### src/rtl/fifo_wr_arbiter_pkg.sv
// fifo_wr_arbiter_pkg: FSM encoding and width helper shared by the FIFO write arbiter.
package fifo_wr_arbiter_pkg;
  typedef enum logic {ST_IDLE = 1'b0, ST_GRANT = 1'b1} state_t;
  function automatic int clog2_min1(input int n);
    return (n > 1) ? $clog2(n) : 1;
  endfunction
endpackage

### src/rtl/fifo_wr_arbiter_rr_picker.sv
// rr_picker: first requester at or after ptr, wrapping from N-1 to 0.
module rr_picker #(
  parameter int N    = 4,
  parameter int ID_W = 2
) (
  input  logic [N-1:0]    i_req,
  input  logic [ID_W-1:0] i_ptr,
  output logic            o_found,
  output logic [ID_W-1:0] o_idx,
  output logic [N-1:0]    o_onehot
);
  // Scan highest offset first so the nearest requester wins the last assignment.
  always_comb begin
    o_found = 1'b0;
    o_idx   = '0;
    for (int i = N - 1; i >= 0; i--) begin
      if (i_req[(int'(i_ptr) + i) % N]) begin
        o_found = 1'b1;
        o_idx   = ID_W'((int'(i_ptr) + i) % N);
      end
    end
    o_onehot = o_found ? (N'(1) << o_idx) : '0;
  end
endmodule

### src/rtl/fifo_wr_arbiter.sv
// fifo_wr_arbiter: round-robin burst arbiter sharing one FIFO write port among N_SRC sources.
module fifo_wr_arbiter
  import fifo_wr_arbiter_pkg::*;
#(
  parameter int N_SRC     = 4,
  parameter int WIDTH     = 8,
  parameter int MAX_BURST = 4
) (
  input  logic                         clk_i,
  input  logic                         rst_i,
  input  logic [N_SRC-1:0]             src_valid_i,
  input  logic [N_SRC*WIDTH-1:0]       src_data_i,
  output logic [N_SRC-1:0]             src_ready_o,
  input  logic                         fifo_full_i,
  input  logic                         fifo_afull_i,
  output logic                         fifo_wr_dv_o,
  output logic [WIDTH-1:0]             fifo_wr_data_o,
  output logic [N_SRC-1:0]             grant_o,
  output logic [clog2_min1(N_SRC)-1:0] grant_id_o,
  output logic                         busy_o
);
  localparam int ID_W  = clog2_min1(N_SRC);
  localparam int CNT_W = clog2_min1(MAX_BURST + 1);

  state_t            r_state, w_state_nx;
  logic [N_SRC-1:0]  r_grant, w_grant_nx, w_pick_oh;
  logic [ID_W-1:0]   r_grant_id, w_grant_id_nx, r_rr_ptr, w_rr_ptr_nx, w_pick_idx, w_ptr_inc;
  logic [CNT_W-1:0]  r_beat_cnt, w_beat_cnt_nx;
  logic              w_found, w_xfer, w_regrant, w_burst_end;

  rr_picker #(.N(N_SRC), .ID_W(ID_W)) u_picker (
    .i_req    (src_valid_i),
    .i_ptr    (r_rr_ptr),
    .o_found  (w_found),
    .o_idx    (w_pick_idx),
    .o_onehot (w_pick_oh)
  );

  assign src_ready_o    = r_grant & {N_SRC{~fifo_full_i}};
  assign w_xfer         = |(src_valid_i & src_ready_o);
  assign fifo_wr_dv_o   = w_xfer;
  assign busy_o         = r_state == ST_GRANT;
  assign fifo_wr_data_o = busy_o ? src_data_i[r_grant_id*WIDTH +: WIDTH] : '0;
  assign grant_o        = r_grant;
  assign grant_id_o     = r_grant_id;
  assign w_regrant      = w_found & ~fifo_afull_i & ~fifo_full_i;
  assign w_burst_end    = ~src_valid_i[r_grant_id] | (w_xfer & (r_beat_cnt == CNT_W'(MAX_BURST - 1)));
  assign w_ptr_inc      = (w_pick_idx == ID_W'(N_SRC - 1)) ? '0 : w_pick_idx + 1'b1;

  // IDLE and burst end share one decision: re-grant directly or drop to IDLE.
  always_comb begin
    w_state_nx    = r_state;
    w_grant_nx    = r_grant;
    w_grant_id_nx = r_grant_id;
    w_rr_ptr_nx   = r_rr_ptr;
    w_beat_cnt_nx = r_beat_cnt + CNT_W'(w_xfer);
    if (r_state == ST_IDLE || w_burst_end) begin
      w_state_nx    = w_regrant ? ST_GRANT : ST_IDLE;
      w_grant_nx    = w_regrant ? w_pick_oh : '0;
      w_grant_id_nx = w_regrant ? w_pick_idx : '0;
      w_rr_ptr_nx   = w_regrant ? w_ptr_inc : r_rr_ptr;
      w_beat_cnt_nx = '0;
    end
  end

  always_ff @(posedge clk_i) begin
    if (rst_i) begin
      r_state    <= ST_IDLE;
      r_grant    <= '0;
      r_grant_id <= '0;
      r_rr_ptr   <= '0;
      r_beat_cnt <= '0;
    end else begin
      r_state    <= w_state_nx;
      r_grant    <= w_grant_nx;
      r_grant_id <= w_grant_id_nx;
      r_rr_ptr   <= w_rr_ptr_nx;
      r_beat_cnt <= w_beat_cnt_nx;
    end
  end
endmodule

### config.mk
export PLATFORM = ihp-sg13g2
export DESIGN_NAME = fifo_wr_arbiter
export DESIGN_NICKNAME = d
export VERILOG_FILES = /design/src/rtl/fifo_wr_arbiter_pkg.sv /design/src/rtl/fifo_wr_arbiter_rr_picker.sv /design/src/rtl/fifo_wr_arbiter.sv
export SDC_FILE = /design/constraint.sdc
export NUM_CORES = 1
export LEC_CHECK = 0
export ABC_AREA = 1
export BUFFER_PORTS_ARGS = -buffer_cell sg13g2_buf_4
export CAP_MARGIN = 20
export CORE_MARGIN = 20
export CORE_UTILIZATION = 48
export CTS_CLUSTER_DIAMETER = 40
export DETAILED_ROUTE_END_ITERATION = 7
export MAX_ROUTING_LAYER = Metal4
export PLACE_DENSITY = 0.81
export SLEW_MARGIN = 5
export SYNTH_ARGS = -nofsm -noshare
export SYNTH_HDL_FRONTEND = slang
export SYNTH_SLANG_ARGS = --single-unit
### constraint.sdc
create_clock -name clk_i -period 1.5 [get_ports clk_i]
set_input_delay 0.075 -clock clk_i [delete_from_list [all_inputs] [get_ports clk_i]]
set_output_delay 0.075 -clock clk_i [all_outputs]
set_load 0.005 [all_outputs]
### ihp-sg13g2_excerpts/config.mk
# Some lines of ihp-sg13g2/config.mk
# A value set with ?= is a default, which the design's own settings replace.
export DONT_USE_CELLS += \
sg13g2_lgcp_1 \
sg13g2_sighold \
sg13g2_slgcp_1 \
sg13g2_dfrbp_2
export CORE_MARGIN ?= 17.5
export PLACE_DENSITY ?= 0.65
export MIN_ROUTING_LAYER    ?= Metal2
export MAX_ROUTING_LAYER    ?= Metal5
### ihp-sg13g2_excerpts/tech.lef
# Some lines of ihp-sg13g2/lef/sg13g2_tech.lef
LAYER Metal2
  TYPE ROUTING ;
  DIRECTION VERTICAL ;
  PITCH 0.48 ;
  WIDTH 0.20 ;
END Metal2
LAYER Metal3
  TYPE ROUTING ;
  DIRECTION HORIZONTAL ;
  PITCH 0.42 ;
  WIDTH 0.20 ;
END Metal3
LAYER Metal4
  TYPE ROUTING ;
  DIRECTION VERTICAL ;
  PITCH 0.48 ;
  WIDTH 0.20 ;
END Metal4
LAYER Metal5
  TYPE ROUTING ;
  DIRECTION HORIZONTAL ;
  PITCH 0.42 ;
  WIDTH 0.20 ;
END Metal5
# Some lines of ihp-sg13g2/lef/sg13g2_stdcell.lef
SITE CoreSite
  CLASS CORE ;
  SIZE 0.48 BY 3.78 ;
END CoreSite
### ihp-sg13g2_excerpts/setRC.tcl
# Some lines of ihp-sg13g2/setRC.tcl
# kohm/um and pF/um, for estimates until the routed wires are extracted.
set_layer_rc -layer Metal2 -resistance 2.53519E-03 -capacitance 1.69121E-04
set_layer_rc -layer Metal3 -resistance 1.54329E-03 -capacitance 1.82832E-04
set_layer_rc -layer Metal4 -resistance 6.31424E-04 -capacitance 1.66454E-04
set_layer_rc -layer Metal5 -resistance 6.84051E-04 -capacitance 8.57431E-05
set_wire_rc -signal -resistance 2.07259E-03 -capacitance 1.73072E-04
set_wire_rc -clock -resistance 2.48603E-03 -capacitance 1.44812E-04
### ihp-sg13g2_excerpts/cells.lib
/* Parts of the Liberty data used for synthesis and timing (excerpt, values as in the source).
   Cells: for some kinds of gate, the type with the most instances after synthesis. Some cells of
   the worst setup path after synthesis are included. Delay tables are given for some arcs of that
   path, cut to the rows and columns near its slews and loads. Further tables are examples, with
   their first few index points only. Other cells, attributes and tables are omitted. */
/* ihp-sg13g2/lib/sg13g2_stdcell_typ_1p20V_25C.lib */
library (sg13g2_stdcell_typ_1p20V_25C) {
  delay_model : table_lookup;
  capacitive_load_unit (1,pf);
  leakage_power_unit : "1pW";
  time_unit : "1ns";
  voltage_unit : "1V";
  input_threshold_pct_fall : 50;
  input_threshold_pct_rise : 50;
  nom_temperature : 25;
  nom_voltage : 1.2;
  output_threshold_pct_fall : 50;
  output_threshold_pct_rise : 50;
  slew_lower_threshold_pct_fall : 20;
  slew_lower_threshold_pct_rise : 20;
  slew_upper_threshold_pct_fall : 80;
  slew_upper_threshold_pct_rise : 80;
  operating_conditions (sg13g2_stdcell_typ_1p20V_25C) {
    process : 1;
    temperature : 25;
    voltage : 1.2;
  }
  power_lut_template (POWER_7x7ds1) {
    variable_1 : input_transition_time;
    variable_2 : total_output_net_capacitance;
  }
  lu_table_template (TIMING_DELAY_7x7ds1) {
    variable_1 : input_net_transition;
    variable_2 : total_output_net_capacitance;
  }
  cell (sg13g2_a21oi_1) {
    area : 9.072;
    cell_leakage_power : 114.477;
    pin (Y) {
      direction : "output";
      function : "!((A1*A2)+B1)";
      internal_power () {
        related_pin : "B1";
        rise_power (POWER_7x7ds1) {
          index_1 ("0.0186, 0.0966, 0.174");
          index_2 ("0.001, 0.0234");
          values ( \
            "0.00220478, 0.00264468", \
            "0.00214634, 0.00240001", \
            "0.00229774, 0.00232475" \
          );
        }
      }
    }
    pin (A1) {
      direction : "input";
      capacitance : 0.00301392;
      rise_capacitance : 0.00298592;
      fall_capacitance : 0.00304192;
    }
    pin (A2) {
      direction : "input";
      capacitance : 0.00304949;
      rise_capacitance : 0.00309582;
      fall_capacitance : 0.00300316;
    }
    pin (B1) {
      direction : "input";
      capacitance : 0.00287829;
      rise_capacitance : 0.0029488;
      fall_capacitance : 0.00280779;
    }
  }
  cell (sg13g2_dfrbpq_1) {
    area : 48.9888;
    pin (Q) {
      direction : "output";
      function : "IQ";
      timing () {
        related_pin : "CLK";
        timing_sense : non_unate;
        timing_type : rising_edge;
        cell_rise (TIMING_DELAY_7x7ds1) {
          index_1 ("0.0186, 0.0966, 0.174");
          index_2 ("0.0234, 0.039, 0.0648");
          values ( \
            "0.221556, 0.264872, 0.336742", \
            "0.259702, 0.303134, 0.374646", \
            "0.28525, 0.328671, 0.400172" \
          );
        }
      }
    }
    pin (CLK) {
      direction : "input";
      capacitance : 0.00276968;
      rise_capacitance : 0.00296935;
      fall_capacitance : 0.00253673;
    }
    pin (D) {
      direction : "input";
      capacitance : 0.00141962;
      rise_capacitance : 0.00140953;
      fall_capacitance : 0.00142972;
    }
    pin (RESET_B) {
      direction : "input";
      capacitance : 0.00508666;
      rise_capacitance : 0.00509659;
      fall_capacitance : 0.00507838;
    }
    ff (IQ,IQN) {
      clear : "RESET_B'";
      clocked_on : "CLK";
      next_state : "D";
    }
  }
  cell (sg13g2_inv_1) {
    area : 5.4432;
    cell_leakage_power : 63.0032;
    pin (Y) {
      direction : "output";
      function : "!(A)";
    }
    pin (A) {
      direction : "input";
      capacitance : 0.00286745;
      rise_capacitance : 0.0029192;
      fall_capacitance : 0.00281571;
    }
  }
  cell (sg13g2_inv_2) {
    area : 7.2576;
    pin (Y) {
      direction : "output";
      function : "!(A)";
      timing () {
        related_pin : "A";
        timing_sense : negative_unate;
        timing_type : combinational;
        cell_rise (TIMING_DELAY_7x7ds1) {
          index_1 ("0.0186, 0.0966");
          index_2 ("0.001, 0.0468");
          values ( \
            "0.0178818, 0.0843021", \
            "0.0336635, 0.126716" \
          );
        }
      }
    }
    pin (A) {
      direction : "input";
      capacitance : 0.00567488;
      rise_capacitance : 0.0057764;
      fall_capacitance : 0.00557335;
    }
  }
  cell (sg13g2_nand2_1) {
    area : 7.2576;
    cell_leakage_power : 81.2456;
    pin (Y) {
      direction : "output";
      function : "!(A*B)";
      timing () {
        related_pin : "A";
        timing_sense : negative_unate;
        timing_type : combinational;
        cell_fall (TIMING_DELAY_7x7ds1) {
          index_1 ("0.0966, 0.174, 0.3294");
          index_2 ("0.001, 0.0234, 0.039");
          values ( \
            "0.0529312, 0.165599, 0.230177", \
            "0.0657727, 0.201198, 0.27019", \
            "0.083334, 0.257155, 0.338092" \
          );
        }
      }
    }
    pin (A) {
      direction : "input";
      capacitance : 0.00288593;
      rise_capacitance : 0.00292764;
      fall_capacitance : 0.00284422;
    }
    pin (B) {
      direction : "input";
      capacitance : 0.00297812;
      rise_capacitance : 0.00309603;
      fall_capacitance : 0.0028602;
    }
  }
  cell (sg13g2_nand2_2) {
    area : 10.8864;
    pin (Y) {
      direction : "output";
      function : "!(A*B)";
      timing () {
        related_pin : "B";
        timing_sense : negative_unate;
        timing_type : combinational;
        cell_fall (TIMING_DELAY_7x7ds1) {
          index_1 ("0.0186, 0.0966, 0.174, 0.3294");
          index_2 ("0.001, 0.0468");
          values ( \
            "0.0335398, 0.133185", \
            "0.0573555, 0.170153", \
            "0.0707263, 0.201703", \
            "0.0874377, 0.253501" \
          );
        }
      }
    }
    pin (A) {
      direction : "input";
      capacitance : 0.00559162;
      rise_capacitance : 0.00568422;
      fall_capacitance : 0.00549903;
    }
    pin (B) {
      direction : "input";
      capacitance : 0.00571313;
      rise_capacitance : 0.00595231;
      fall_capacitance : 0.00547395;
    }
  }
  cell (sg13g2_nand3_1) {
    area : 9.072;
    pin (Y) {
      direction : "output";
      function : "!(A*B*C)";
      timing () {
        related_pin : "A";
        timing_sense : negative_unate;
        timing_type : combinational;
        cell_fall (TIMING_DELAY_7x7ds1) {
          index_1 ("0.0186, 0.0966, 0.174");
          index_2 ("0.001, 0.0234, 0.039");
          values ( \
            "0.0439296, 0.180243, 0.273306", \
            "0.0694206, 0.217081, 0.310674", \
            "0.0856332, 0.252329, 0.347774" \
          );
        }
      }
    }
    pin (A) {
      direction : "input";
      capacitance : 0.00287977;
      rise_capacitance : 0.00291574;
      fall_capacitance : 0.0028438;
    }
    pin (B) {
      direction : "input";
      capacitance : 0.00300949;
      rise_capacitance : 0.00311491;
      fall_capacitance : 0.00290407;
    }
    pin (C) {
      direction : "input";
      capacitance : 0.00297917;
      rise_capacitance : 0.00310025;
      fall_capacitance : 0.00285809;
    }
  }
  cell (sg13g2_nor2_1) {
    area : 7.2576;
    pin (Y) {
      direction : "output";
      function : "!(A+B)";
      timing () {
        related_pin : "A";
        timing_sense : negative_unate;
        timing_type : combinational;
        cell_fall (TIMING_DELAY_7x7ds1) {
          index_1 ("0.0186, 0.0966, 0.174");
          index_2 ("0.001, 0.0234, 0.039");
          values ( \
            "0.025147, 0.0766595, 0.111257", \
            "0.0514367, 0.123247, 0.160424", \
            "0.0665129, 0.158645, 0.202051" \
          );
        }
      }
    }
    pin (A) {
      direction : "input";
      capacitance : 0.00304068;
      rise_capacitance : 0.00301218;
      fall_capacitance : 0.00306918;
    }
    pin (B) {
      direction : "input";
      capacitance : 0.00291906;
      rise_capacitance : 0.00299277;
      fall_capacitance : 0.00284534;
    }
  }
  cell (sg13g2_nor3_1) {
    area : 9.072;
    pin (Y) {
      direction : "output";
      function : "!(A+B+C)";
      timing () {
        related_pin : "C";
        timing_sense : negative_unate;
        timing_type : combinational;
        cell_rise (TIMING_DELAY_7x7ds1) {
          index_1 ("0.0186, 0.0966");
          index_2 ("0.001, 0.0234");
          values ( \
            "0.05497, 0.255903", \
            "0.079928, 0.28532" \
          );
        }
      }
    }
    pin (A) {
      direction : "input";
      capacitance : 0.00301098;
      rise_capacitance : 0.00297013;
      fall_capacitance : 0.00305182;
    }
    pin (B) {
      direction : "input";
      capacitance : 0.00302226;
      rise_capacitance : 0.00301265;
      fall_capacitance : 0.00303188;
    }
    pin (C) {
      direction : "input";
      capacitance : 0.00289876;
      rise_capacitance : 0.00297618;
      fall_capacitance : 0.00282134;
    }
  }
  cell (sg13g2_o21ai_1) {
    area : 9.072;
    cell_leakage_power : 126.64;
    pin (Y) {
      direction : "output";
      function : "!((A1+A2)*B1)";
    }
    pin (A1) {
      direction : "input";
      capacitance : 0.00337155;
      rise_capacitance : 0.00346418;
      fall_capacitance : 0.00327892;
    }
    pin (A2) {
      direction : "input";
      capacitance : 0.0033406;
      rise_capacitance : 0.00352754;
      fall_capacitance : 0.00315366;
    }
    pin (B1) {
      direction : "input";
      capacitance : 0.00320963;
      rise_capacitance : 0.00329962;
      fall_capacitance : 0.00311964;
    }
  }
}
# The excerpt's cells in the synthesized netlist
# lib_cell n total_area_um2
set synth_cell_usage {}
lappend synth_cell_usage {nand2_1 26 188.7}
lappend synth_cell_usage {a21oi_1 23 208.7}
lappend synth_cell_usage {inv_1 21 114.3}
lappend synth_cell_usage {nand3_1 16 145.2}
lappend synth_cell_usage {o21ai_1 14 127.0}
lappend synth_cell_usage {nor2_1 13 94.3}
lappend synth_cell_usage {dfrbpq_1 12 587.9}
lappend synth_cell_usage {nor3_1 6 54.4}
lappend synth_cell_usage {nand2_2 5 54.4}
lappend synth_cell_usage {inv_2 3 21.8}
lappend synth_cell_usage {{types not in the excerpt (11)} 39 388.3}
lappend synth_cell_usage {total 178 1985.0}

# Cell delays on the worst setup path before layout
# Ideal clock, no wire load.
dict set report synth_path_start {
  path_kind {register to register}
  launch_clk_at_ns 0.0000
}
# lib_cell pins edges in_slew_ns output_load_pF cell_delay_ns t_out_ns
set synth_arcs {}
lappend synth_arcs {dfrbpq_1 CLK->Q rise->rise 0.0000 0.0372 0.2507 0.2507}
lappend synth_arcs {nand2_1 A->Y rise->fall 0.1583 0.0087 0.1082 0.3589}
lappend synth_arcs {nand2_1 B->Y fall->rise 0.0840 0.0030 0.0551 0.4140}
lappend synth_arcs {nor2_1 A->Y rise->fall 0.0390 0.0056 0.0436 0.4576}
lappend synth_arcs {inv_2 A->Y fall->rise 0.0319 0.0151 0.0425 0.5001}
lappend synth_arcs {nor2_1 A->Y rise->fall 0.0400 0.0028 0.0370 0.5371}
lappend synth_arcs {nor3_1 C->Y fall->rise 0.0241 0.0060 0.1012 0.6383}
lappend synth_arcs {nand2_2 B->Y rise->fall 0.1136 0.0202 0.1092 0.7475}
lappend synth_arcs {nor2_2 B->Y fall->rise 0.0791 0.0145 0.0945 0.8421}
lappend synth_arcs {nand3_1 A->Y rise->fall 0.0854 0.0028 0.0778 0.9199}
lappend synth_arcs {nand2_1 A->Y fall->rise 0.0600 0.0014 0.0352 0.9551}
dict set report synth_path_end {
  arrival_time_ns 0.9551
  t_required_ns 1.3827
  slack_ns 0.4276
}

==> results.md <==
* Post-route DRC violation count at 0
* Pleak at 77.71 nW
* Vias in the first global route at 1332
* Via density at 5.294
* Chip Height at 104.3 um
* Clock buffer depth at 2
* DR WL/cell at 21.69 um
* Mapped cell area at 0.001985 mm^2
* ANT cells at 0
* Total GRT Usage at 9.914%
* Netlist cell types at 21
* Pins over their fanout limit at 0
* Final-stage net count at 297
* CP required at 1.56 ns
* Cts hold-fix bufs at 0
* Final min period at 1.331 ns
* Core area at 0.003861 mm^2
* Crit path kind: reg -> reg
* Critical path data arrival time at 1.39 ns
* Sequential share of the synthesized area at 29.62%
* Yosys reg bits at 12
* Reg clk slew, reported paths at 0.07 ns
* Fin crit share at 88.75%
* Antenna Nets Post-Route at 0
* Hold Crit Class: in -> reg
* Final core occ at 77.07%
* Initial Util at 51.41%
* Total wire length at 5.530 mm
* Clock sink count at 12
* Root buf cell: buf_2
* Hold Violations, Final at 0
* Skew-Pair Late Insertion Delay at 0.16 ns
* Fmax at 751.2 MHz
* Syn. warnings at 1
* Top Ports at 60
* Pwr per Cell Area at 271.5 mW/mm^2
* Peak supply drop at 4.504 mV
* Layout fillers at 189
* Multi-input logic area at 0.001201 mm^2
* Register area at 587.9 um^2
* RSZ-0062 raised after global routing: no
* H-tree Lvls at 1
* Vias at 1350
* Die Wd at 104.3 um
* CP Capture Type: register
* Status: finished, final reports clean
* Setup violators final at 0
* Relative slew slack at 92.41%
* Max Cap Viol at 0
* Number of post-CTS setup repair buffers at 0
* CP Max Fanout at 8
* Setup_tns at 0 ns
* Drt first pass iters at 4
* Area of the die at 0.01088 mm^2
* Placement row count at 16
* Syn Inst Count at 178
* Count of input and output buffers at 59
* DP HPWL at 4.908 mm
* Initial antenna violation count at 0
* Cts repair resizes at 0
* CTS tree: built
* Largest net degree at the start of global routing at 9
* Synth Area per Inst at 11.15 um^2
* Clk_skew at 0.006509 ns
* First DRT Iteration DRCs at 72
* GRT Residual Overflow at 0
* Layout cell share with drive strength beyond 1 at 32.55%
* Final count of pins violating max slew at 0
* Setup slack, reg-to-reg at 0.17 ns
* Placer Congestion at 0.6969
* Worst-Margin Slew at 0.1903 ns
* Area growth from synthesis to layout at 49.91%
* Total CTS buffers at 3
* First-pass GRT wire length at 8.719 mm
* Tap Cells at 0
* Critical Path Source Type: register
[cell usage in the layout, fill, tap and decap left out]
cell,n
buf_4,59
nand2_1,26
a21oi_1,23
inv_1,21
nand2b_1,16
nand3_1,16
o21ai_1,14
nor2_1,13
dfrbpq_1,12
tiehi,12
buf_1,8
nor2_2,7
nor3_1,6
nand2_2,5
inv_2,3
nor2b_1,3
a21oi_2,3
buf_2,3
inv_4,2
nor2b_2,1
xnor2_1,1
and2_1,1
[where the power goes]
group          switching [W]  internal [W]
logic               0.000126      0.000121
registers          0.0000108      0.000448
clock network      0.0000622     0.0000401
total               0.000199      0.000608
[path summary, 6_finish.rpt]
path,from,end,depth (start not counted)
worst max-delay path,r_rr_ptr[0]$_SDFFE_PP0P_,grant_o[3]$_SDFFE_PP0P_,11
worst min-delay path,rst_i,r_rr_ptr[0]$_SDFFE_PP0P_,2
worst max register to register,r_rr_ptr[0]$_SDFFE_PP0P_,grant_o[3]$_SDFFE_PP0P_,11
worst min register to register,r_beat_cnt[2]$_SDFF_PP0_,r_beat_cnt[2]$_SDFF_PP0_,2
[layout make-up]
cell class	instances	area share, %
flip-flops and latches	12	19.76
clock buffers	3	0.9146
repair buffers	67	30.73
inverters	26	5.305
multi-input cells	135	40.37
tie cells	12	2.927
[registers in the layout, indices dropped and copies added (netlist names)]
| name | count |
|---|---|
| r_beat_cnt | 3 |
| r_rr_ptr | 2 |
| grant_o | 4 |
| grant_id_o | 2 |
| busy_o | 1 |
[routing by layer]
layer,vias up,GRT usage [%],wire (um)
Metal2,594,19.38,3064
Metal4,0,0,133
Metal5,-,-,0
Metal3,32,10.25,2332
Metal1,724,-,-
[Yosys cell counts]
cell | number | share of area, %
nand2_1 | 26 | 9.5
a21oi_1 | 23 | 11
inv_1 | 21 | 5.8
nand2b_1 | 16 | 7.3
nand3_1 | 16 | 7.3
o21ai_1 | 14 | 6.4
nor2_1 | 13 | 4.8
dfrbpq_1 | 12 | 30
nor2_2 | 7 | 3.8
nor3_1 | 6 | 2.7
nand2_2 | 5 | 2.7
a21oi_2 | 3 | 2.2
buf_1 | 3 | 1.1
inv_2 | 3 | 1.1
nor2b_1 | 3 | 1.4
inv_4 | 2 | 1.1
and2_1 | 1 | 0.46
buf_2 | 1 | 0.46
nor2b_2 | 1 | 0.64
tiehi | 1 | 0.37
xnor2_1 | 1 | 0.73
[critical path, stage by stage, from the launching register on]
cell	delay [ns]
dfrbpq_1	0.31
xnor2_1	0.18
inv_1	0.08
nand2_1	0.07
nand2_1	0.10
nand2_2	0.06
nand2_2	0.05
nor2_2	0.06
nor2_2	0.06
nor2_2	0.11
nand3_1	0.10
nand2_1	0.04
[per-stage QoR]
stage | std cells | instance area (um^2) | setup WS [ns] | total power (W) | hold WS (ns)
final | 255 | 2976 | 0.1688 | 0.0008077 | 0.05831
after global routing | 255 | 2976 | 0.006087 | 0.0008443 | 0.05912
after CTS | 255 | 2976 | 0.1875 | 0.0008077 | 0.05637
after detailed placement | 252 | 2948 | 0.2157 | 0.0007106 | 0.2362
after global placement | 252 | 2948 | 0.2669 | 0.0006984 | 0.2353
after floorplan | 189 | 2065 | 0.4276 | 0.0005897 | 0.1277
[cells by family (layout without fill, tap and decap cells)]
kind of cell,count (synthesis),count (layout),share of synthesized area (%)
buffers and inverters,30,96,9.506
other,1,12,0.3656
AOI/OAI and AO/OA,40,40,19.10
xor gates and xnor gates,1,1,0.7313
DFF,12,12,29.62
and+or+nand+nor,94,94,40.68
No activity file was read; power rests on OpenSTA's default activity.
